The PDK used here is IHP SG13G2 with a modified .lib file: the timing, capacitance and power values were changed, while the .lef, .gds and wire RC files are unchanged. All results below are for the modified .lib, and differ from what the original PDK gives.

`src/rtl/jedro_1_mem_arbiter.sv`:
```
// ---------------------------------------------------------------------------
// jedro_1_mem_arbiter
//
// Shares one single-port synchronous RAM between the jedro_1 instruction
// fetch port (i_*) and the load/store port (d_*).
//
// At most one requester is granted per cycle. Data wins ties unless the
// fetch side has been refused STARVE_MAX cycles in a row. Every grant pushes
// a {valid, src, err} tag into a RAM_LATENCY-deep pipeline, so the tag
// reaches the output in the same cycle as the RAM data for that access.
// Responses come back in grant order and cannot be stalled.
//
// Handshake: a request is accepted in the cycle where *_req_i and *_gnt_o
// are both 1. Its response (*_rvalid_o, with *_rdata_o and *_err_o) is
// shown for exactly one cycle, RAM_LATENCY cycles after the grant cycle.
// The requester must take it in that cycle.
//
// Ports:
//   clk_i, rstn_i           clock (rising edge), async active-low reset
//   i_req_i/i_addr_i        fetch request and byte address
//   i_gnt_o                 fetch accepted this cycle
//   i_rvalid_o/i_rdata_o/i_err_o   fetch response
//   d_req_i/d_we_i/d_be_i/d_addr_i/d_wdata_i   load/store request
//   d_gnt_o                 data accepted this cycle
//   d_rvalid_o/d_rdata_o/d_err_o   load data or store acknowledge
//   ram_en_o/ram_we_o/ram_addr_o/ram_wdata_o/ram_rdata_i   RAM port
// ---------------------------------------------------------------------------
module jedro_1_mem_arbiter #(
    parameter int DATA_WIDTH  = 32,
    parameter int RAM_AW      = 12,
    parameter int RAM_LATENCY = 1,
    parameter int STARVE_MAX  = 3
) (
    input  logic                  clk_i,
    input  logic                  rstn_i,
    // instruction fetch port
    input  logic                  i_req_i,
    input  logic [DATA_WIDTH-1:0] i_addr_i,
    output logic                  i_gnt_o,
    output logic                  i_rvalid_o,
    output logic [DATA_WIDTH-1:0] i_rdata_o,
    output logic                  i_err_o,
    // data port
    input  logic                  d_req_i,
    input  logic                  d_we_i,
    input  logic [3:0]            d_be_i,
    input  logic [DATA_WIDTH-1:0] d_addr_i,
    input  logic [DATA_WIDTH-1:0] d_wdata_i,
    output logic                  d_gnt_o,
    output logic                  d_rvalid_o,
    output logic [DATA_WIDTH-1:0] d_rdata_o,
    output logic                  d_err_o,
    // RAM port
    output logic                  ram_en_o,
    output logic [3:0]            ram_we_o,
    output logic [RAM_AW-1:0]     ram_addr_o,
    output logic [DATA_WIDTH-1:0] ram_wdata_o,
    input  logic [DATA_WIDTH-1:0] ram_rdata_i
);

    localparam int SW = (STARVE_MAX < 1) ? 1 : $clog2(STARVE_MAX + 1);

    typedef struct packed {
        logic valid;
        logic src_d;   // 1 = data port, 0 = fetch port
        logic err;
    } tag_t;

    logic [SW-1:0]   r_starve_cnt;
    tag_t            r_tag [RAM_LATENCY];

    logic            w_starved;
    logic            w_sel_i;
    logic            w_sel_d;
    logic            w_gnt_any;
    logic            w_i_err;
    logic            w_d_err;
    logic            w_err;
    logic [RAM_AW-1:0] w_word_addr;
    tag_t            w_tag_out;
    logic [DATA_WIDTH-1:0] w_rsp_data;
    logic            w_unused;

    // Byte offset of data accesses has no meaning here; the LSU encodes the
    // lanes in d_be_i.
    assign w_unused = ^d_addr_i[1:0];

    // ------------------------------------------------------------------
    // Arbitration
    // ------------------------------------------------------------------
    assign w_starved = (r_starve_cnt == SW'(STARVE_MAX));
    assign w_sel_i   = i_req_i && (!d_req_i || w_starved);
    assign w_sel_d   = d_req_i && !w_sel_i;

    // Grants are masked while reset is held so nothing reaches the RAM.
    assign i_gnt_o   = rstn_i && w_sel_i;
    assign d_gnt_o   = rstn_i && w_sel_d;
    assign w_gnt_any = i_gnt_o || d_gnt_o;

    // ------------------------------------------------------------------
    // Address decode
    // ------------------------------------------------------------------
    assign w_i_err = (|i_addr_i[DATA_WIDTH-1:RAM_AW+2]) || (|i_addr_i[1:0]);
    assign w_d_err = |d_addr_i[DATA_WIDTH-1:RAM_AW+2];
    assign w_err   = i_gnt_o ? w_i_err : w_d_err;
    assign w_word_addr = i_gnt_o ? i_addr_i[RAM_AW+1:2] : d_addr_i[RAM_AW+1:2];

    // ------------------------------------------------------------------
    // RAM request
    // ------------------------------------------------------------------
    always_comb begin
        ram_en_o    = 1'b0;
        ram_we_o    = 4'b0000;
        ram_addr_o  = '0;
        ram_wdata_o = '0;
        // A granted access that fails decode still gets a response, but
        // never touches the RAM.
        if (w_gnt_any && !w_err) begin
            ram_en_o   = 1'b1;
            ram_addr_o = w_word_addr;
            if (d_gnt_o && d_we_i) begin
                ram_we_o    = d_be_i;
                ram_wdata_o = d_wdata_i;
            end
        end
    end

    // ------------------------------------------------------------------
    // Starvation counter
    // ------------------------------------------------------------------
    always_ff @(posedge clk_i or negedge rstn_i) begin
        if (!rstn_i) begin
            r_starve_cnt <= '0;
        end else if (i_req_i && !i_gnt_o) begin
            if (!w_starved) begin
                r_starve_cnt <= r_starve_cnt + SW'(1);
            end
        end else begin
            r_starve_cnt <= '0;
        end
    end

    // ------------------------------------------------------------------
    // Tag pipeline (depth matches RAM read latency)
    // ------------------------------------------------------------------
    always_ff @(posedge clk_i or negedge rstn_i) begin
        if (!rstn_i) begin
            for (int k = 0; k < RAM_LATENCY; k++) begin
                r_tag[k] <= '0;
            end
        end else begin
            r_tag[0] <= '{valid: w_gnt_any, src_d: d_gnt_o, err: w_err};
            for (int k = 1; k < RAM_LATENCY; k++) begin
                r_tag[k] <= r_tag[k-1];
            end
        end
    end

    // ------------------------------------------------------------------
    // Response routing
    // ------------------------------------------------------------------
    assign w_tag_out  = r_tag[RAM_LATENCY-1];
    // The RAM output is stale for error accesses, so it is not forwarded.
    assign w_rsp_data = w_tag_out.err ? '0 : ram_rdata_i;

    assign i_rvalid_o = w_tag_out.valid && !w_tag_out.src_d;
    assign d_rvalid_o = w_tag_out.valid &&  w_tag_out.src_d;
    assign i_err_o    = i_rvalid_o && w_tag_out.err;
    assign d_err_o    = d_rvalid_o && w_tag_out.err;
    assign i_rdata_o  = i_rvalid_o ? w_rsp_data : '0;
    assign d_rdata_o  = d_rvalid_o ? w_rsp_data : '0;

endmodule

```
`config.mk`:
```
export PLATFORM = ihp-sg13g2
export DESIGN_NAME = jedro_1_mem_arbiter
export DESIGN_NICKNAME = d
export VERILOG_FILES = /design/src/rtl/jedro_1_mem_arbiter.sv
export SDC_FILE = /design/constraint.sdc
export NUM_CORES = 1
export LEC_CHECK = 0
export ABC_CLOCK_PERIOD_IN_PS = 4200
export BUFFER_PORTS_ARGS = -buffer_cell sg13g2_buf_2
export CELL_PAD_IN_SITES_DETAIL_PLACEMENT = 1
export CELL_PAD_IN_SITES_GLOBAL_PLACEMENT = 1
export CORE_MARGIN = 30
export CORE_UTILIZATION = 20
export CTS_CLUSTER_DIAMETER = 30
export DETAILED_ROUTE_END_ITERATION = 16
export GPL_TIMING_DRIVEN = 1
export HOLD_SLACK_MARGIN = 0.02
export LIB_FILES = /design/modified/sg13g2_stdcell_typ_1p20V_25C.lib
export PLACE_DENSITY = 0.86
export SETUP_SLACK_MARGIN = 0.05
export SLEW_MARGIN = 20
export SYNTH_ARGS = -nofsm -noshare
export SYNTH_HDL_FRONTEND = slang
export SYNTH_SLANG_ARGS = --single-unit
```
`constraint.sdc`:
```
create_clock -name clk_i -period 4.2 [get_ports clk_i]
set_input_delay 0.42 -clock clk_i [delete_from_list [all_inputs] [get_ports clk_i]]
set_output_delay 0.42 -clock clk_i [all_outputs]
set_load 0.02 [all_outputs]
```
`ihp-sg13g2_excerpts/config.mk`:
```
# Excerpt of ihp-sg13g2/config.mk
# The design's config.mk overrides what is set with ?=.
export DONT_USE_CELLS += \
sg13g2_lgcp_1 \
sg13g2_sighold \
sg13g2_slgcp_1 \
sg13g2_dfrbp_2
export CORE_MARGIN ?= 17.5
export PLACE_DENSITY ?= 0.65
export MIN_ROUTING_LAYER    ?= Metal2
export MAX_ROUTING_LAYER    ?= Metal5
```
`ihp-sg13g2_excerpts/tech.lef`:
```
# Excerpt of ihp-sg13g2/lef/sg13g2_tech.lef
LAYER Metal1
  TYPE ROUTING ;
  DIRECTION HORIZONTAL ;
  PITCH 0.42 ;
  WIDTH 0.16 ;
END Metal1
LAYER Metal2
  TYPE ROUTING ;
  DIRECTION VERTICAL ;
  PITCH 0.48 ;
  WIDTH 0.20 ;
END Metal2
LAYER Metal3
  TYPE ROUTING ;
  DIRECTION HORIZONTAL ;
  PITCH 0.42 ;
  WIDTH 0.20 ;
END Metal3
LAYER Metal4
  TYPE ROUTING ;
  DIRECTION VERTICAL ;
  PITCH 0.48 ;
  WIDTH 0.20 ;
END Metal4
LAYER Metal5
  TYPE ROUTING ;
  DIRECTION HORIZONTAL ;
  PITCH 0.42 ;
  WIDTH 0.20 ;
END Metal5
# Excerpt of ihp-sg13g2/lef/sg13g2_stdcell.lef
SITE CoreSite
  CLASS CORE ;
  SIZE 0.48 BY 3.78 ;
END CoreSite
```
`ihp-sg13g2_excerpts/setRC.tcl`:
```
# Excerpt of ihp-sg13g2/setRC.tcl
# kohm/um and pF/um, for estimates until the routed wires are extracted.
set_layer_rc -layer Metal2 -resistance 2.53519E-03 -capacitance 1.69121E-04
set_layer_rc -layer Metal3 -resistance 1.54329E-03 -capacitance 1.82832E-04
set_layer_rc -layer Metal4 -resistance 6.31424E-04 -capacitance 1.66454E-04
set_layer_rc -layer Metal5 -resistance 6.84051E-04 -capacitance 8.57431E-05
set_wire_rc -signal -resistance 2.07259E-03 -capacitance 1.73072E-04
set_wire_rc -clock -resistance 2.48603E-03 -capacitance 1.44812E-04
```
`ihp-sg13g2_excerpts/modified/cells.lib`:
```
/* modified .lib: these are not the original PDK's values */
/* An excerpt, not the whole library; the values are the modified ones that the flow read. It holds,
   for a selection of cell families, the type with the most total area after synthesis of the first
   run. It also covers part of the worst setup path after synthesis of the first run. Delay tables
   are given for some arcs of that path, cut to the rows and columns near its slews and loads. Of an
   arc's conditions, only those that set its delay on the path are kept. The other tables are
   samples, cut to their first index points. Everything else is left out. */
/* /design/modified/sg13g2_stdcell_typ_1p20V_25C.lib (modified) */
library (sg13g2_stdcell_typ_1p20V_25C) {
  delay_model : table_lookup;
  capacitive_load_unit (1,pf);
  leakage_power_unit : "1pW";
  time_unit : "1ns";
  voltage_unit : "1V";
  nom_voltage : 1.2;
  power_lut_template (POWER_7x7ds1) {
    variable_1 : input_transition_time;
    variable_2 : total_output_net_capacitance;
  }
  lu_table_template (TIMING_DELAY_7x7ds1) {
    variable_1 : input_net_transition;
    variable_2 : total_output_net_capacitance;
  }
  cell (sg13g2_a21oi_1) {
    area : 9.072;
    cell_leakage_power : 60.6728;
    pin (Y) {
      direction : "output";
      function : "!((A1*A2)+B1)";
      timing () {
        related_pin : "B1";
        timing_sense : negative_unate;
        timing_type : combinational;
        when : "(A1 * !A2)";
        cell_rise (TIMING_DELAY_7x7ds1) {
          index_1 ("0.0966, 0.174");
          index_2 ("0.001, 0.0234");
          values ( \
            "0.140089, 0.417713", \
            "0.172603, 0.483577" \
          );
        }
      }
      internal_power () {
        related_pin : "B1";
        rise_power (POWER_7x7ds1) {
          index_1 ("0.0186, 0.0966, 0.174");
          index_2 ("0.001, 0.0234");
          values ( \
            "0.00194021, 0.00232732", \
            "0.00188878, 0.00211201", \
            "0.00202201, 0.00204578" \
          );
        }
      }
    }
    pin (A1) {
      direction : "input";
      capacitance : 0.00289336;
      rise_capacitance : 0.00286648;
      fall_capacitance : 0.00292024;
    }
    pin (A2) {
      direction : "input";
      capacitance : 0.00292751;
      rise_capacitance : 0.00297199;
      fall_capacitance : 0.00288303;
    }
    pin (B1) {
      direction : "input";
      capacitance : 0.00276316;
      rise_capacitance : 0.00283085;
      fall_capacitance : 0.00269548;
    }
  }
  cell (sg13g2_and2_1) {
    area : 9.072;
    cell_leakage_power : 138.986;
    pin (X) {
      direction : "output";
      function : "(A*B)";
      timing () {
        related_pin : "B";
        timing_sense : positive_unate;
        timing_type : combinational;
        cell_rise (TIMING_DELAY_7x7ds1) {
          index_1 ("0.0186, 0.0966, 0.174");
          index_2 ("0.001, 0.0234");
          values ( \
            "0.0772422, 0.152281", \
            "0.110942, 0.186841", \
            "0.133917, 0.211122" \
          );
        }
      }
    }
    pin (A) {
      direction : "input";
      capacitance : 0.00183064;
      rise_capacitance : 0.00183195;
      fall_capacitance : 0.00182933;
    }
    pin (B) {
      direction : "input";
      capacitance : 0.00182601;
      rise_capacitance : 0.00186444;
      fall_capacitance : 0.00178757;
    }
  }
  cell (sg13g2_buf_1) {
    area : 7.2576;
    cell_leakage_power : 87.1504;
    pin (X) {
      direction : "output";
      function : "A";
      timing () {
        related_pin : "A";
        timing_sense : positive_unate;
        timing_type : combinational;
        cell_rise (TIMING_DELAY_7x7ds1) {
          index_1 ("0.0186, 0.0966, 0.174");
          index_2 ("0.001, 0.0234, 0.039, 0.0648, 0.108");
          values ( \
            "0.0735573, 0.170666, 0.235159, 0.341612, 0.519434", \
            "0.122802, 0.220857, 0.285455, 0.391741, 0.569836", \
            "0.153606, 0.252753, 0.317228, 0.423693, 0.601549" \
          );
        }
      }
    }
    pin (A) {
      direction : "input";
      capacitance : 0.00174281;
      rise_capacitance : 0.0017654;
      fall_capacitance : 0.00172022;
    }
  }
  cell (sg13g2_dfrbpq_1) {
    area : 48.9888;
    cell_leakage_power : 387.992;
    pin (Q) {
      direction : "output";
      function : "IQ";
      timing () {
        related_pin : "CLK";
        timing_sense : non_unate;
        timing_type : rising_edge;
        cell_rise (TIMING_DELAY_7x7ds1) {
          index_1 ("0.0186, 0.0966");
          index_2 ("0.001, 0.0234, 0.039");
          values ( \
            "0.212584, 0.301316, 0.360226", \
            "0.263681, 0.353195, 0.412262" \
          );
        }
      }
    }
    pin (CLK) {
      direction : "input";
      capacitance : 0.00213265;
      rise_capacitance : 0.0022864;
      fall_capacitance : 0.00195328;
    }
    pin (D) {
      direction : "input";
      capacitance : 0.00109311;
      rise_capacitance : 0.00108534;
      fall_capacitance : 0.00110088;
    }
    pin (RESET_B) {
      direction : "input";
      capacitance : 0.00391673;
      rise_capacitance : 0.00392437;
      fall_capacitance : 0.00391035;
    }
    ff (IQ,IQN) {
      clear : "RESET_B'";
      clocked_on : "CLK";
      next_state : "D";
    }
  }
  cell (sg13g2_inv_1) {
    area : 5.4432;
    cell_leakage_power : 64.8933;
    pin (Y) {
      direction : "output";
      function : "!(A)";
      timing () {
        related_pin : "A";
        timing_sense : negative_unate;
        timing_type : combinational;
        cell_rise (TIMING_DELAY_7x7ds1) {
          index_1 ("0.0186, 0.0966, 0.174, 0.3294");
          index_2 ("0.001, 0.0234");
          values ( \
            "0.0224155, 0.0925376", \
            "0.0434184, 0.138843", \
            "0.0539106, 0.175523", \
            "0.0669805, 0.232265" \
          );
        }
      }
    }
    pin (A) {
      direction : "input";
      capacitance : 0.0025807;
      rise_capacitance : 0.00262728;
      fall_capacitance : 0.00253414;
    }
  }
  cell (sg13g2_nand2_1) {
    area : 7.2576;
    pin (Y) {
      direction : "output";
      function : "!(A*B)";
      timing () {
        related_pin : "A";
        timing_sense : negative_unate;
        timing_type : combinational;
        cell_fall (TIMING_DELAY_7x7ds1) {
          index_1 ("0.0186, 0.0966");
          index_2 ("0.001, 0.0234");
          values ( \
            "0.0530628, 0.21849", \
            "0.0931589, 0.291454" \
          );
        }
      }
    }
    pin (A) {
      direction : "input";
      capacitance : 0.00227988;
      rise_capacitance : 0.00231284;
      fall_capacitance : 0.00224693;
    }
    pin (B) {
      direction : "input";
      capacitance : 0.00235271;
      rise_capacitance : 0.00244586;
      fall_capacitance : 0.00225956;
    }
  }
  cell (sg13g2_nand3_1) {
    area : 9.072;
    cell_leakage_power : 68.876;
    pin (Y) {
      direction : "output";
      function : "!(A*B*C)";
      timing () {
        related_pin : "C";
        timing_sense : negative_unate;
        timing_type : combinational;
        cell_fall (TIMING_DELAY_7x7ds1) {
          index_1 ("0.174, 0.3294");
          index_2 ("0.001, 0.0234, 0.039");
          values ( \
            "0.175805, 0.440322, 0.606922", \
            "0.216918, 0.519955, 0.696152" \
          );
        }
      }
      internal_power () {
        related_pin : "C";
        rise_power (POWER_7x7ds1) {
          index_1 ("0.0186, 0.0966, 0.174");
          index_2 ("0.001, 0.0234");
          values ( \
            "0.00377196, 0.00379108", \
            "0.00343145, 0.00361995", \
            "0.0035275, 0.00352949" \
          );
        }
      }
    }
    pin (A) {
      direction : "input";
      capacitance : 0.00227502;
      rise_capacitance : 0.00230343;
      fall_capacitance : 0.0022466;
    }
    pin (B) {
      direction : "input";
      capacitance : 0.0023775;
      rise_capacitance : 0.00246078;
      fall_capacitance : 0.00229422;
    }
    pin (C) {
      direction : "input";
      capacitance : 0.00235354;
      rise_capacitance : 0.0024492;
      fall_capacitance : 0.00225789;
    }
  }
  cell (sg13g2_nor2_1) {
    area : 7.2576;
    cell_leakage_power : 67.168;
    pin (Y) {
      direction : "output";
      function : "!(A+B)";
      timing () {
        related_pin : "A";
        timing_sense : negative_unate;
        timing_type : combinational;
        cell_rise (TIMING_DELAY_7x7ds1) {
          index_1 ("0.0186, 0.0966, 0.174");
          index_2 ("0.001, 0.0234, 0.039");
          values ( \
            "0.0637608, 0.262834, 0.399298", \
            "0.0997281, 0.310141, 0.447064", \
            "0.119271, 0.351418, 0.490088" \
          );
        }
      }
      internal_power () {
        related_pin : "B";
        rise_power (POWER_7x7ds1) {
          index_1 ("0.0186, 0.0966");
          index_2 ("0.001, 0.0234");
          values ( \
            "0.00311319, 0.00369548", \
            "0.00299693, 0.00334247" \
          );
        }
      }
    }
    pin (A) {
      direction : "input";
      capacitance : 0.00252376;
      rise_capacitance : 0.00250011;
      fall_capacitance : 0.00254742;
    }
    pin (B) {
      direction : "input";
      capacitance : 0.00242282;
      rise_capacitance : 0.002484;
      fall_capacitance : 0.00236163;
    }
  }
  cell (sg13g2_o21ai_1) {
    area : 9.072;
    cell_leakage_power : 87.3816;
    pin (Y) {
      direction : "output";
      function : "!((A1+A2)*B1)";
      timing () {
        related_pin : "A1";
        timing_sense : negative_unate;
        timing_type : combinational;
        cell_rise (TIMING_DELAY_7x7ds1) {
          index_1 ("0.0186, 0.0966, 0.174");
          index_2 ("0.001, 0.0234, 0.039");
          values ( \
            "0.070852, 0.237045, 0.350843", \
            "0.101069, 0.271394, 0.385492", \
            "0.120717, 0.300791, 0.415307" \
          );
        }
      }
    }
    pin (A1) {
      direction : "input";
      capacitance : 0.00273096;
      rise_capacitance : 0.00280599;
      fall_capacitance : 0.00265593;
    }
    pin (A2) {
      direction : "input";
      capacitance : 0.00270589;
      rise_capacitance : 0.00285731;
      fall_capacitance : 0.00255446;
    }
    pin (B1) {
      direction : "input";
      capacitance : 0.0025998;
      rise_capacitance : 0.00267269;
      fall_capacitance : 0.00252691;
    }
  }
  cell (sg13g2_or3_1) {
    area : 12.7008;
    cell_leakage_power : 80.4692;
    pin (X) {
      direction : "output";
      function : "(A+B+C)";
      timing () {
        related_pin : "A";
        timing_sense : positive_unate;
        timing_type : combinational;
        cell_rise (TIMING_DELAY_7x7ds1) {
          index_1 ("0.0186, 0.0966, 0.174");
          index_2 ("0.001, 0.0234, 0.039");
          values ( \
            "0.0787588, 0.16128, 0.214607", \
            "0.128639, 0.211642, 0.264919", \
            "0.162552, 0.246887, 0.300118" \
          );
        }
      }
    }
    pin (A) {
      direction : "input";
      capacitance : 0.0018419;
      rise_capacitance : 0.00184942;
      fall_capacitance : 0.0018344;
    }
    pin (B) {
      direction : "input";
      capacitance : 0.00179462;
      rise_capacitance : 0.00182071;
      fall_capacitance : 0.00176852;
    }
    pin (C) {
      direction : "input";
      capacitance : 0.00170619;
      rise_capacitance : 0.00177457;
      fall_capacitance : 0.00163781;
    }
  }
}
```
The following results are with the modified .lib, not the original.
# Use of the excerpt's cells after synthesis of the first run
# lib_cell count total_area_um2
set synth_cells_by_type {}
lappend synth_cells_by_type {nor2_1 65 471.7}
lappend synth_cells_by_type {nand3_1 50 453.6}
lappend synth_cells_by_type {a21oi_1 38 344.7}
lappend synth_cells_by_type {dfrbpq_1 5 244.9}
lappend synth_cells_by_type {buf_1 25 181.4}
lappend synth_cells_by_type {and2_1 4 36.3}
lappend synth_cells_by_type {nand2_1 4 29.0}
lappend synth_cells_by_type {inv_1 5 27.2}
lappend synth_cells_by_type {or3_1 1 12.7}
lappend synth_cells_by_type {o21ai_1 1 9.1}
lappend synth_cells_by_type {{other types (10)} 81 851.0}
lappend synth_cells_by_type {{all cells} 279 2661.7}

# Worst setup path after synthesis of the first run, arc by arc
# Ideal clock, no wire load.
dict set report synth_launch {
  path_type {in2out}
  port_arrival_ns 0.4200
}
# lib_cell pins edge_in_out in_slew_ns fanout load_cap_pF arc_delay_ns
set synth_arcs {}
lappend synth_arcs {and2_1 {B -> X} {rise -> rise} 0.0000 1 0.0018 0.0718}
lappend synth_arcs {buf_1 {A -> X} {rise -> rise} 0.0232 4 0.0090 0.1112}
lappend synth_arcs {nand2_1 {A -> Y} {rise -> fall} 0.0691 3 0.0075 0.1331}
lappend synth_arcs {inv_1 {A -> Y} {fall -> rise} 0.1112 10 0.0227 0.1428}
lappend synth_arcs {buf_1 {A -> X} {rise -> rise} 0.1212 11 0.0431 0.3126}
lappend synth_arcs {nand3_1 {C -> Y} {rise -> fall} 0.2717 1 0.0027 0.2235}
lappend synth_arcs {a21oi_1 {B1 -> Y} {fall -> rise} 0.1237 1 0.0200 0.3969}
dict set report synth_path_end {
  arrival_time_ns 1.8117
  required_time_ns 3.7800
  setup_slack_ns 1.9683
}

The following results are with the modified .lib, not the original.
==> metrics.md, run 1 <==
| Metric | Value |
|---|---|
| Status | complete, no violations |
| Clock Tree Buf Depth | 2 |
| Comb power frac | 41.4% |
| Port bufs | 253 |
| Post-route DRC | 0 |
| Fin. Hold Viols | 0 |
| Final period util | 77.8% |
| Slew @ Worst Pin | 0.628 ns |
| Vias | 2796 |
| Slew margin rel. | 75.0% |
| I/O pin count | 256 |
| Tmin final | 3.27 ns |
| Initial antenna violation count | 0 |
| P_sw | 0.0000412 W |
| Net Sw Frac | 18.5% |
| Most common cell after layout, fill and taps aside | buf_2 |
| Vias per inst | 5.13 |
| Cell variety after synth | 20 |
| Core area | 13000 um^2 |
| PD cells | 44.0 nW/um^2 |
| Reg2reg start | r_starve_cnt[0]$_DFFE_PN0P_ |
| Placement-stage cell area | 4990 um^2 |
| Sequential Power Share | 34.2% |
| Leakage | 487 nW |
| Hold Path Sink | r_starve_cnt[1]$_DFFE_PN0P_ |
| Root buf cell | buf_4 |
| Clock transition at the registers of the reported paths | 0.04 ns |
| Hold Path Class | register to register |
| R2R depth | 5 |
| Tapcells | 0 |
| Max-fanout violation count | 0 |
| Reg2reg end | r_tag[0]$_DFF_PN0_ |
| Clock group share of total power | 24.5% |
| Die area | 30800 um^2 |
| Critical path data arrival time | 2.85 ns |
| VDD IR max | 0.549 mV |
| Syn_area_per_cell | 9.54 um^2 |
| Worst Path Max Fanout | 8 |
| #FFs+latches synth | 5 |
| Largest net degree at the start of global routing | 9 |
| Most frequent cells in the layout | buf_2 (254), nor2_1 (65), nand3_1 (50) |
| Die width | 175 um |
| Global-route wire length before repair | 25600 um |
| Worst Hold Launch | r_starve_cnt[0]$_DFFE_PN0P_ |
| Slew Viols, Final | 0 |
| Hold Buf Count CTS | 0 |
| Initial Util | 20.5% |
| Vias in the first global route | 2897 |
| R2R Setup Slk | 2.21 ns |
| Int Pwr | 0.000180 W |
| Final antenna-violating net count | 0 |
| Post-route cell area | 5040 um^2 |
| Clock sinks | 5 |
| CP endpoint kind | output pin |
| RSZ-0062 raised after global routing | false |
| Setup WS pre-CTS | 0.872 ns |
| Hpwl dp | 17400 um |
| CP startpoint kind | input port |
| Fin worst setup slack | 0.933 ns |
| Fraction of layout cells with a size suffix above 1 | 47.5% |
| Clock Skews | 0.000869 ns |
| WS Path Type | input port to output pin |
| Final antenna diode count | 0 |
| # Post-CTS Setup Buffers | 0 |
| GR Overflow Total | 0 |
| Max Clk Rate | 0.306 GHz |
| Synth Instances | 279 |
| Number of gates resized after cts | 0 |
| Max cap viols | 0 |
| Die H | 175 um |
| Layout area overhead | 89.5% |
| DRT iter0 DRCs | 169 |
| WL final | 18900 um |
| Drt first pass iters | 4 |
| Final setup fails | 0 |
| TritonCTS clock tree | built |
| Post-Syn Nets | 416 |
| CTS Buf Count | 3 |
| # nets final | 683 |
| Routed WL per cell | 34.7 um |
| Cell Area, Synth | 2660 um^2 |
| Htree depth | 1 |
| CP required | 3.78 ns |
| Post-synthesis sequential area ratio | 9.20% |
| Clock Latency Late Sink | 0.23 ns |
| Hold path depth | 2 |
| Yosys warns | 1 |
| Gr usage total | 7.75% |
| RePlAce Congestion | 0.636 |
| Setup TNS | 0 ns |
| Rows | 30 |
## Yosys cell counts
cell type,number,share of area [%]
and3_1,1,0.48
buf_1,25,6.8
or3_1,1,0.48
and4_1,1,0.55
nand2_2,1,0.41
nand4_1,1,0.41
and2_1,4,1.4
a21oi_1,38,13
buf_4,3,1.6
o21ai_1,1,0.34
buf_2,5,1.7
nand2b_1,35,12
a21oi_2,1,0.55
nor4_1,21,8.6
nand2_1,4,1.1
inv_1,5,1.0
dfrbpq_1,5,9.2
nor2_1,65,18
a21o_1,12,5.7
nand3_1,50,17
## layout make-up
| cell class | count | area (um^2) |
|---|---|---|
| timing repair buffer | 295 | 2600 |
| sequential | 5 | 245 |
| clock buffer | 4 | 52.6 |
| fill | 1123 | 7970 |
| inverter | 5 | 27.2 |
| multi-input combinational | 236 | 2120 |
## registers in the layout, summed over array words and instances, names as in the netlist
name and count:
r_starve_cnt 2, r_tag 3
## worst max-delay path, cell delays in order
cell     delay, ns
buf_2         0.14
nand2_1       0.16
a21oi_2       0.32
nand4_1       0.69
buf_1         0.35
buf_1         0.26
a21oi_1       0.27
buf_2         0.24
## kinds of logic (layout without fill, tap and decap cells)
| logic type | Yosys count | count (layout) | synth area share, % |
|---|---|---|---|
| DFF | 5 | 5 | 9.20 |
| AOI/OAI and AO/OA | 52 | 52 | 19.6 |
| buffers and inverters | 38 | 304 | 11.2 |
| and+or+nand+nor | 184 | 184 | 60.1 |
## how the worst max path moves through the flow
stage | from | slack [ns] | depth (start not counted) | endpoint
final | rstn_i | 0.93 | 8 | ram_wdata_o[25]
after global routing | rstn_i | 0.59 | 8 | ram_wdata_o[25]
after CTS | rstn_i | 0.86 | 8 | ram_wdata_o[25]
after detailed placement | rstn_i | 0.87 | 8 | ram_wdata_o[25]
after global placement | rstn_i | 1.04 | 8 | ram_wdata_o[23]
after floorplan | d_req_i | 1.97 | 7 | ram_wdata_o[22]
## metrics by stage
| stage | instances | hold WS [ns] | utilization (%) | total power [W] |
|---|---|---|---|---|
| after floorplan | 279 | 0.424 | - | 0.000102 |
| after global placement | 541 | 0.450 | 38.4 | 0.000165 |
| after detailed placement | 541 | 0.476 | 38.4 | 0.000168 |
| after CTS | 545 | 0.493 | 38.8 | 0.000223 |
| after global routing | 545 | 0.504 | 38.8 | 0.000232 |
| final | 545 | 0.484 | 38.8 | 0.000222 |
## per-layer routing
layer | GRT usage [%] | up-vias | routed length [um]
Metal5 | 0 | - | 0
Metal4 | 0 | 0 | 223
Metal2 | 20.4 | 1279 | 10800
Metal1 | - | 1485 | -
Metal3 | 11.6 | 32 | 7880
## power by group through the flow
stage	clock network (W)	logic (W)	registers, W
6_report	0.0000543	0.0000918	0.0000758
5_1_grt	0.0000575	0.0000983	0.0000761
4_1_cts	0.0000549	0.0000919	0.0000759
3_5_place_dp	0	0.0000917	0.0000767
3_3_place_gp	0	0.0000879	0.0000766
2_1_floorplan	0	0.0000252	0.0000764
(Power assumes the default switching activity.)
==> run 2: changes to the inputs <==
Settings changed: ABC_AREA from default to 1, ABC_CLOCK_PERIOD_IN_PS 4200 to 2800, CORE_UTILIZATION 20 to 18, PLACE_DENSITY 0.86 to 0.79.
Clock period 4.2 ns to 2.8 ns, I/O delays scaled along.
The following results are with the modified .lib, not the original.
==> run 2 against run 1 <==
Area after synthesis is 5.4% higher. Critical path type is now register to output pin. Cell count is 0.18% higher. Setup slack worse by 0.56 ns. Clock-buffer cell count stayed put. Worst hold slack worse by 0.13 ns. Clock power is 56% higher. Largest power group unchanged.
==> metrics.md, run 2 <==
| Metric | Value |
|---|---|
| Post-Syn Nets | 417 (+0.24%) |
| Reg2reg end | r_starve_cnt[1]$_DFFE_PN0P_ |
| WL final | 18200 um (-3.9%) |
| Final setup fails | 0 (unchanged) |
| I/O pin count | 256 (unchanged) |
| Vias in the first global route | 2798 (-3.4%) |
| Die H | 185 um (+5.4%) |
| Critical path data arrival time | 2.15 ns (-0.70 ns) |
| Most common flop cell mapped by yosys | dfrbpq_1 |
| Clock transition at the registers of the reported paths | 0.04 ns (about the same) |
| Final antenna-violating net count | 0 (unchanged) |
| #FFs+latches synth | 5 (unchanged) |
| R2R depth | 7 (+2) |
| Die width | 185 um (+5.4%) |
| Clock sinks | 5 (unchanged) |
| Largest net degree at the start of global routing | 9 (unchanged) |
| Yosys warns | 1 (unchanged) |
| Slew Viols, Final | 0 (unchanged) |
| Hold Path Class | input port to async pin |
| Routed WL per cell | 33.3 um (-4.0%) |
| Slowest CP cell | buf_4 |
| Gr usage total | 6.74% (-1.0 points) |
| Vias | 2582 (-7.7%) |
| CP required | 2.52 ns (-1.26 ns) |
| Layout area overhead | 81.4% |
| Post-route DRC | 0 (unchanged) |
| DRT iter0 DRCs | 85 (-50%) |
| Vias per inst | 4.73 (-7.8%) |
| GR Overflow Total | 0 (unchanged) |
| Status | complete, no violations |
| Leakage | 636 nW (+31%) |
| Hold Buf Count CTS | 0 (unchanged) |
| Root buf cell | buf_4 |
| Initial Util | 18.7% (-1.8 points) |
| RePlAce Congestion | 0.635 (about the same) |
| Top cell type's share of synthesized area | 20.7% (+3.0 points) |
| Rows | 32 (+6.7%) |
| Multi-input logic area | 2000 um^2 (-5.5%) |
| Max FFs per register | 3 (unchanged) |
| Slew margin rel. | 85.9% (+11 points) |
| Max incr delay on CP | 0.33 ns (-0.36 ns) |
| Tmin final | 2.43 ns |
| Global-route wire length before repair | 24300 um (-5.1%) |
| Clock Latency Late Sink | 0.24 ns (about the same) |
| Commonest cells post-synth | nor3_1 (64), and2_1 (42), inv_1 (41) |
| Most common cell after layout, fill and taps aside | buf_2 |
| Top cell by count, worst path | o21ai_1 |
| TritonCTS clock tree | built |
| Fin worst setup slack | 0.371 ns (-0.562 ns) |
| Most frequent cells in the layout | buf_2 (254), nor3_1 (64), and2_1 (42) |
| # nets final | 684 (+0.15%) |
| # fillers | 1259 (+12%) |
| Post-synthesis sequential area ratio | 8.73% (-0.47 points) |
| Clock Tree Buf Depth | 2 (unchanged) |
| Register bank with the most flops | r_tag |
| Placement-stage cell area | 5030 um^2 (+0.73%) |
| WS Path Type | register to output pin |
| PD cells | 71.1 nW/um^2 (+61%) |
| Slew @ Worst Pin | 0.354 ns (-0.274 ns) |
| Cell variety after synth | 23 (+15%) |
| CP startpoint kind | register |
| Post-route insts no fill | 546 (+0.18%) |
| Design Power | 0.000362 W (+63%) |
| Cell Area, Synth | 2810 um^2 (+5.4%) |
| Max cap viols | 0 (unchanged) |
| Final period util | 86.7% |
| Max Clk Rate | 0.412 GHz |
| Largest delay contributor family on the critical path | buffers and inverters |
| Drt first pass iters | 4 (unchanged) |
| Storage cell area | 245 um^2 (unchanged) |
| Post-route cell area | 5090 um^2 (+0.86%) |
| Ordered list of cells on the worst path | inv_2 > nor2_2 > o21ai_1 > nor2b_2 > nor3_2 > o21ai_1 > buf_4 > buf_1 > nor2b_1 > buf_2 |
| Setup WS pre-CTS | 0.421 ns (-0.451 ns) |
| Worst path bufs/invs | 4 (unchanged) |
| Synth area leader | nor3_1 |
| Tapcells | 0 (unchanged) |
| Worst Path Max Fanout | 8 (unchanged) |
| VDD IR max | 0.428 mV (-22%) |
| CTS Buf Count | 3 (unchanged) |
| Htree depth | 1 (unchanged) |
| Synth Instances | 280 (+0.36%) |
| Largest regs | r_tag x3, r_starve_cnt x2 |
| RSZ-0062 raised after global routing | false |
| Top-count cell post-synth | nor3_1 |
| Core area | 15000 um^2 (+16%) |
| CP endpoint kind | output pin |
| R2R Setup Slk | 1.32 ns (-0.89 ns) |
| DP Cell Count | 542 (+0.18%) |
| Hpwl dp | 16900 um (-2.8%) |
| Die area | 34200 um^2 (+11%) |
| Fraction of layout cells with a size suffix above 1 | 50.0% (+2.5 points) |
| Syn_area_per_cell | 10.0 um^2 (+5.0%) |
| Initial antenna violation count | 0 (unchanged) |
| Clock Skews | 0.00241 ns (+0.00155 ns) |
| Setup TNS | 0 ns (unchanged) |
| CP Launch Point | r_starve_cnt[0]$_DFFE_PN0P_ |
| Port bufs | 253 (unchanged) |
| Synth area leaders | nor3_1 (21%), and2_1 (14%), nor2b_1 (13%), dfrbpq_1 (8.7%), inv_1 (8.0%) |
| Final antenna diode count | 0 (unchanged) |
| Max-fanout violation count | 0 (unchanged) |
| Fin. Hold Viols | 0 (unchanged) |
| Reg2reg start | r_starve_cnt[0]$_DFFE_PN0P_ |
run 2: changes by cell type after synthesis, moves of 4 or more:
cell / before / now
mux2_1: 0 / 12
and2_1: 4 / 42
nor2_1: 65 / 25
nand2b_1: 35 / 1
a21o_1: 12 / 0
nor4_1: 21 / 0
buf_1: 25 / 13
nor2b_2: 0 / 11
nand3_1: 50 / 1
nor3_1: 0 / 64
buf_8: 0 / 4
a21oi_1: 38 / 2
inv_1: 5 / 41
nor2b_1: 0 / 39
run 2: layer usage:
layer / global-route usage [%] / vias up / routed length [um]
Metal5: 0 / - / 0
Metal2: 15.7 / 1156 / 9240
Metal3: 11.6 / 17 / 8790
Metal1: - / 1409 / -
Metal4: 0 / 0 / 147
run 2: metrics by stage:
step	utilization (%)	hold WS (ns)
4_1_cts	33.8	0.359
6_report	33.8	0.354
3_3_place_gp	33.4	0.416
2_1_floorplan	-	0.397
5_1_grt	33.8	0.360
3_5_place_dp	33.4	0.438
run 2: cell type report:
cell class              count  area share [%]
inverters                  43            4.67
clock buffers               4            1.03
multi-input cells         207            39.4
flip-flops and latches      5            4.81
repair buffers            287            50.1
run 2: cell families (layout without fill, tap and decap cells):
kind of cell           after synthesis  in the layout  synth area share, %
AND/OR/NAND/NOR                    191            191                 62.4
buffers and inverters               68            334                 19.9
multiplexers                        12             12                 7.76
AO/OA/AOI/OAI                        4              4                 1.29
flip-flops                           5              5                 8.73
run 2: timing repair:
item / CTS / global route
setup buffers: 0 / 0
setup endpoints to repair: 0 / 22
resized for setup: 0 / 2
run 2: how the worst max path moves through the flow:
stage	end	slack, ns	cells past startpoint
2_1_floorplan	ram_wdata_o[10]	1.06	11
3_3_place_gp	ram_wdata_o[0]	0.52	12
3_5_place_dp	ram_wdata_o[4]	0.42	12
4_1_cts	ram_wdata_o[4]	0.22	12
5_1_grt	ram_wdata_o[4]	0.08	12
6_report	ram_wdata_o[4]	0.37	10
run 2: power by group:
group	internal [W]	total [W]	switching [W]
sequential	0.000112	0.000113	0.00000104
combinational	0.000116	0.000164	0.0000474
clock	0.0000675	0.0000847	0.0000167
==> run 3: changes to the inputs <==
Settings changed: ABC_AREA 1 to default, CORE_UTILIZATION 18 to 17, PLACE_DENSITY 0.79 to 0.78.
The following results are with the modified .lib, not the original.
==> run 3 against run 2 <==
Sequential power is essentially flat. Utilization shrank 1.0 points. Power shrank 7.4%. Critical path depth shrank 2. Cell count grew 1.3%. Clock-buffer cell count is the same. Non-clock buffer count grew 16. Critical path type unchanged. Largest power group unchanged.
==> metrics.md, run 3 (synthesis gave the netlist of run 1 again) <==
| Metric | Value |
|---|---|
| Vias per inst | 5.13 (+8.5%) |
| CTS Buf Count | 3 (unchanged) |
| Hpwl dp | 17100 um (+0.84%) |
| Fraction of layout cells with a size suffix above 1 | 47.2% (-2.8 points) |
| Clock Skews | 0.00133 ns (-0.00109 ns) |
| Post-route DRC | 0 (unchanged) |
| Die H | 185 um (+0.16%) |
| Max cap viols | 0 (unchanged) |
| Layout area overhead | 91.8% |
| Final period util | 91.0% (+4.2 points) |
| Die area | 34300 um^2 (+0.32%) |
| CP endpoint kind | output pin |
| Max FFs per register | 3 (unchanged) |
| Clock transition at the registers of the reported paths | 0.04 ns (about the same) |
| Port bufs | 253 (unchanged) |
| Root buf cell | buf_4 |
| Max Clk Rate | 0.393 GHz (-4.7%) |
| Tmin final | 2.55 ns (+0.119 ns) |
| R2R depth | 6 (-1) |
| Register bank with the most flops | r_tag |
| Final antenna diode count | 0 (unchanged) |
| Tapcells | 0 (unchanged) |
| Leakage | 659 nW (+3.6%) |
| Vias in the first global route | 2919 (+4.3%) |
| Global-route wire length before repair | 24600 um (+1.2%) |
| RSZ-0062 raised after global routing | false |
| Reg2reg end | r_starve_cnt[0]$_DFFE_PN0P_ |
| DRT iter0 DRCs | 130 (+53%) |
| Rows | 33 (+3.1%) |
| Clock Tree Buf Depth | 2 (unchanged) |
| TritonCTS clock tree | built |
| Slew @ Worst Pin | 0.329 ns (-0.0250 ns) |
| Worst Path Max Fanout | 8 (unchanged) |
| Post-route insts no fill | 553 (+1.3%) |
| CP Launch Point | r_starve_cnt[0]$_DFFE_PN0P_ |
| Fin worst setup slack | 0.252 ns (-0.119 ns) |
| WS Path Type | register to output pin |
| DP Cell Count | 546 (+0.74%) |
| Clock sinks | 5 (unchanged) |
| Drt first pass iters | 4 (unchanged) |
| Setup WS pre-CTS | 0.0657 ns (-0.355 ns) |
| Final antenna-violating net count | 0 (unchanged) |
| Die width | 185 um (+0.16%) |
| PD cells | 65.6 nW/um^2 (-7.7%) |
| VDD IR max | 0.838 mV (+96%) |
| Most common cell after layout, fill and taps aside | buf_2 |
| Final setup fails | 0 (unchanged) |
| Reg2reg start | r_starve_cnt[0]$_DFFE_PN0P_ |
| CP startpoint kind | register |
| Largest regs | r_tag x3, r_starve_cnt x2 |
| Htree depth | 1 (unchanged) |
| Fin. Hold Viols | 0 (unchanged) |
| Setup crit end | ram_we_o[1] |
| Status | complete, no violations |
| CP required | 2.52 ns (about the same) |
| Slew margin rel. | 86.9% (+1.0 points) |
| GR Overflow Total | 0 (unchanged) |
| Setup TNS | 0 ns (unchanged) |
| R2R Setup Slk | 1.23 ns (-0.09 ns) |
| # nets final | 691 (+1.0%) |
| I/O pin count | 256 (unchanged) |
| Largest net degree at the start of global routing | 9 (unchanged) |
| Vias | 2838 (+9.9%) |
| Gr usage total | 6.73% (-0.013 points) |
| Critical path data arrival time | 2.27 ns (+0.12 ns) |
| Clock Latency Late Sink | 0.23 ns (about the same) |
| Hold Path Class | input port to async pin |
| Final core occ | 32.8% (-1.0 points) |
| Core area | 15600 um^2 (+3.5%) |
| Number of gates resized after cts | 0 (unchanged) |
| WL final | 18500 um (+1.9%) |
| RePlAce Congestion | 0.632 (-0.49%) |
| Most frequent cells in the layout | buf_2 (256), nor2_1 (65), nand3_1 (50) |
| WHS | 0.355 ns (+0.00145 ns) |
| Initial Util | 17.1% (-1.6 points) |
| # fillers | 1330 (+5.6%) |
| Slew Viols, Final | 0 (unchanged) |
| Initial antenna violation count | 0 (unchanged) |
| Routed WL per cell | 33.5 um (+0.57%) |
| Max-fanout violation count | 0 (unchanged) |
## run 3: what timing repair did
item	in CTS	in global routing
hold buffers	0	0
setup endpoints to repair	1	34
setup buffers	0	3
pin swaps	1	2
## run 3: critical path: stages, from the launching register on
cell,delay [ns]
dfrbpq_1,0.30
nand2_2,0.12
a21oi_2,0.19
buf_1,0.23
or3_1,0.27
buf_1,0.23
buf_1,0.25
a21oi_1,0.22
buf_2,0.22
## run 3: per-stage QoR
step | power [W] | instance area [um^2]
floorplan | 0.000152 | 2660
global placement | 0.000249 | 5030
detailed placement | 0.000254 | 5030
CTS | 0.000336 | 5080
global route | 0.000349 | 5110
finish | 0.000335 | 5110
## run 3: worst min-delay path by stage
stage | to | cells past startpoint
floorplan | r_starve_cnt[0]$_DFFE_PN0P_ | 0
global route | r_tag[2]$_DFF_PN0_ | 1
global placement | r_starve_cnt[1]$_DFFE_PN0P_ | 2
finish | r_tag[2]$_DFF_PN0_ | 1
detailed placement | r_starve_cnt[1]$_DFFE_PN0P_ | 2
CTS | r_tag[2]$_DFF_PN0_ | 1
## run 3: metal layers
metal	wire (um)	GRT usage (%)	vias up
Metal5	0	0	-
Metal4	147	0	0
Metal3	8430	11.0	18
Metal2	9930	16.5	1313
Metal1	-	-	1507
## run 3: final cells by class
cell class	instances	area (um^2)	share of cell area, %
clock buffer	4	52.6	1.03
inverter	5	27.2	0.533
timing repair buffer	303	2660	52.1
multi-input combinational	236	2120	41.5
sequential	5	245	4.80
## run 3: report_power, final
| group | switching, W | total [W] | internal, W |
|---|---|---|---|
| Clock | 0.0000143 | 0.0000822 | 0.0000674 |
| Combinational | 0.0000458 | 0.000138 | 0.0000926 |
| Sequential | 0.00000204 | 0.000114 | 0.000112 |
| Total | 0.0000621 | 0.000335 | 0.000272 |
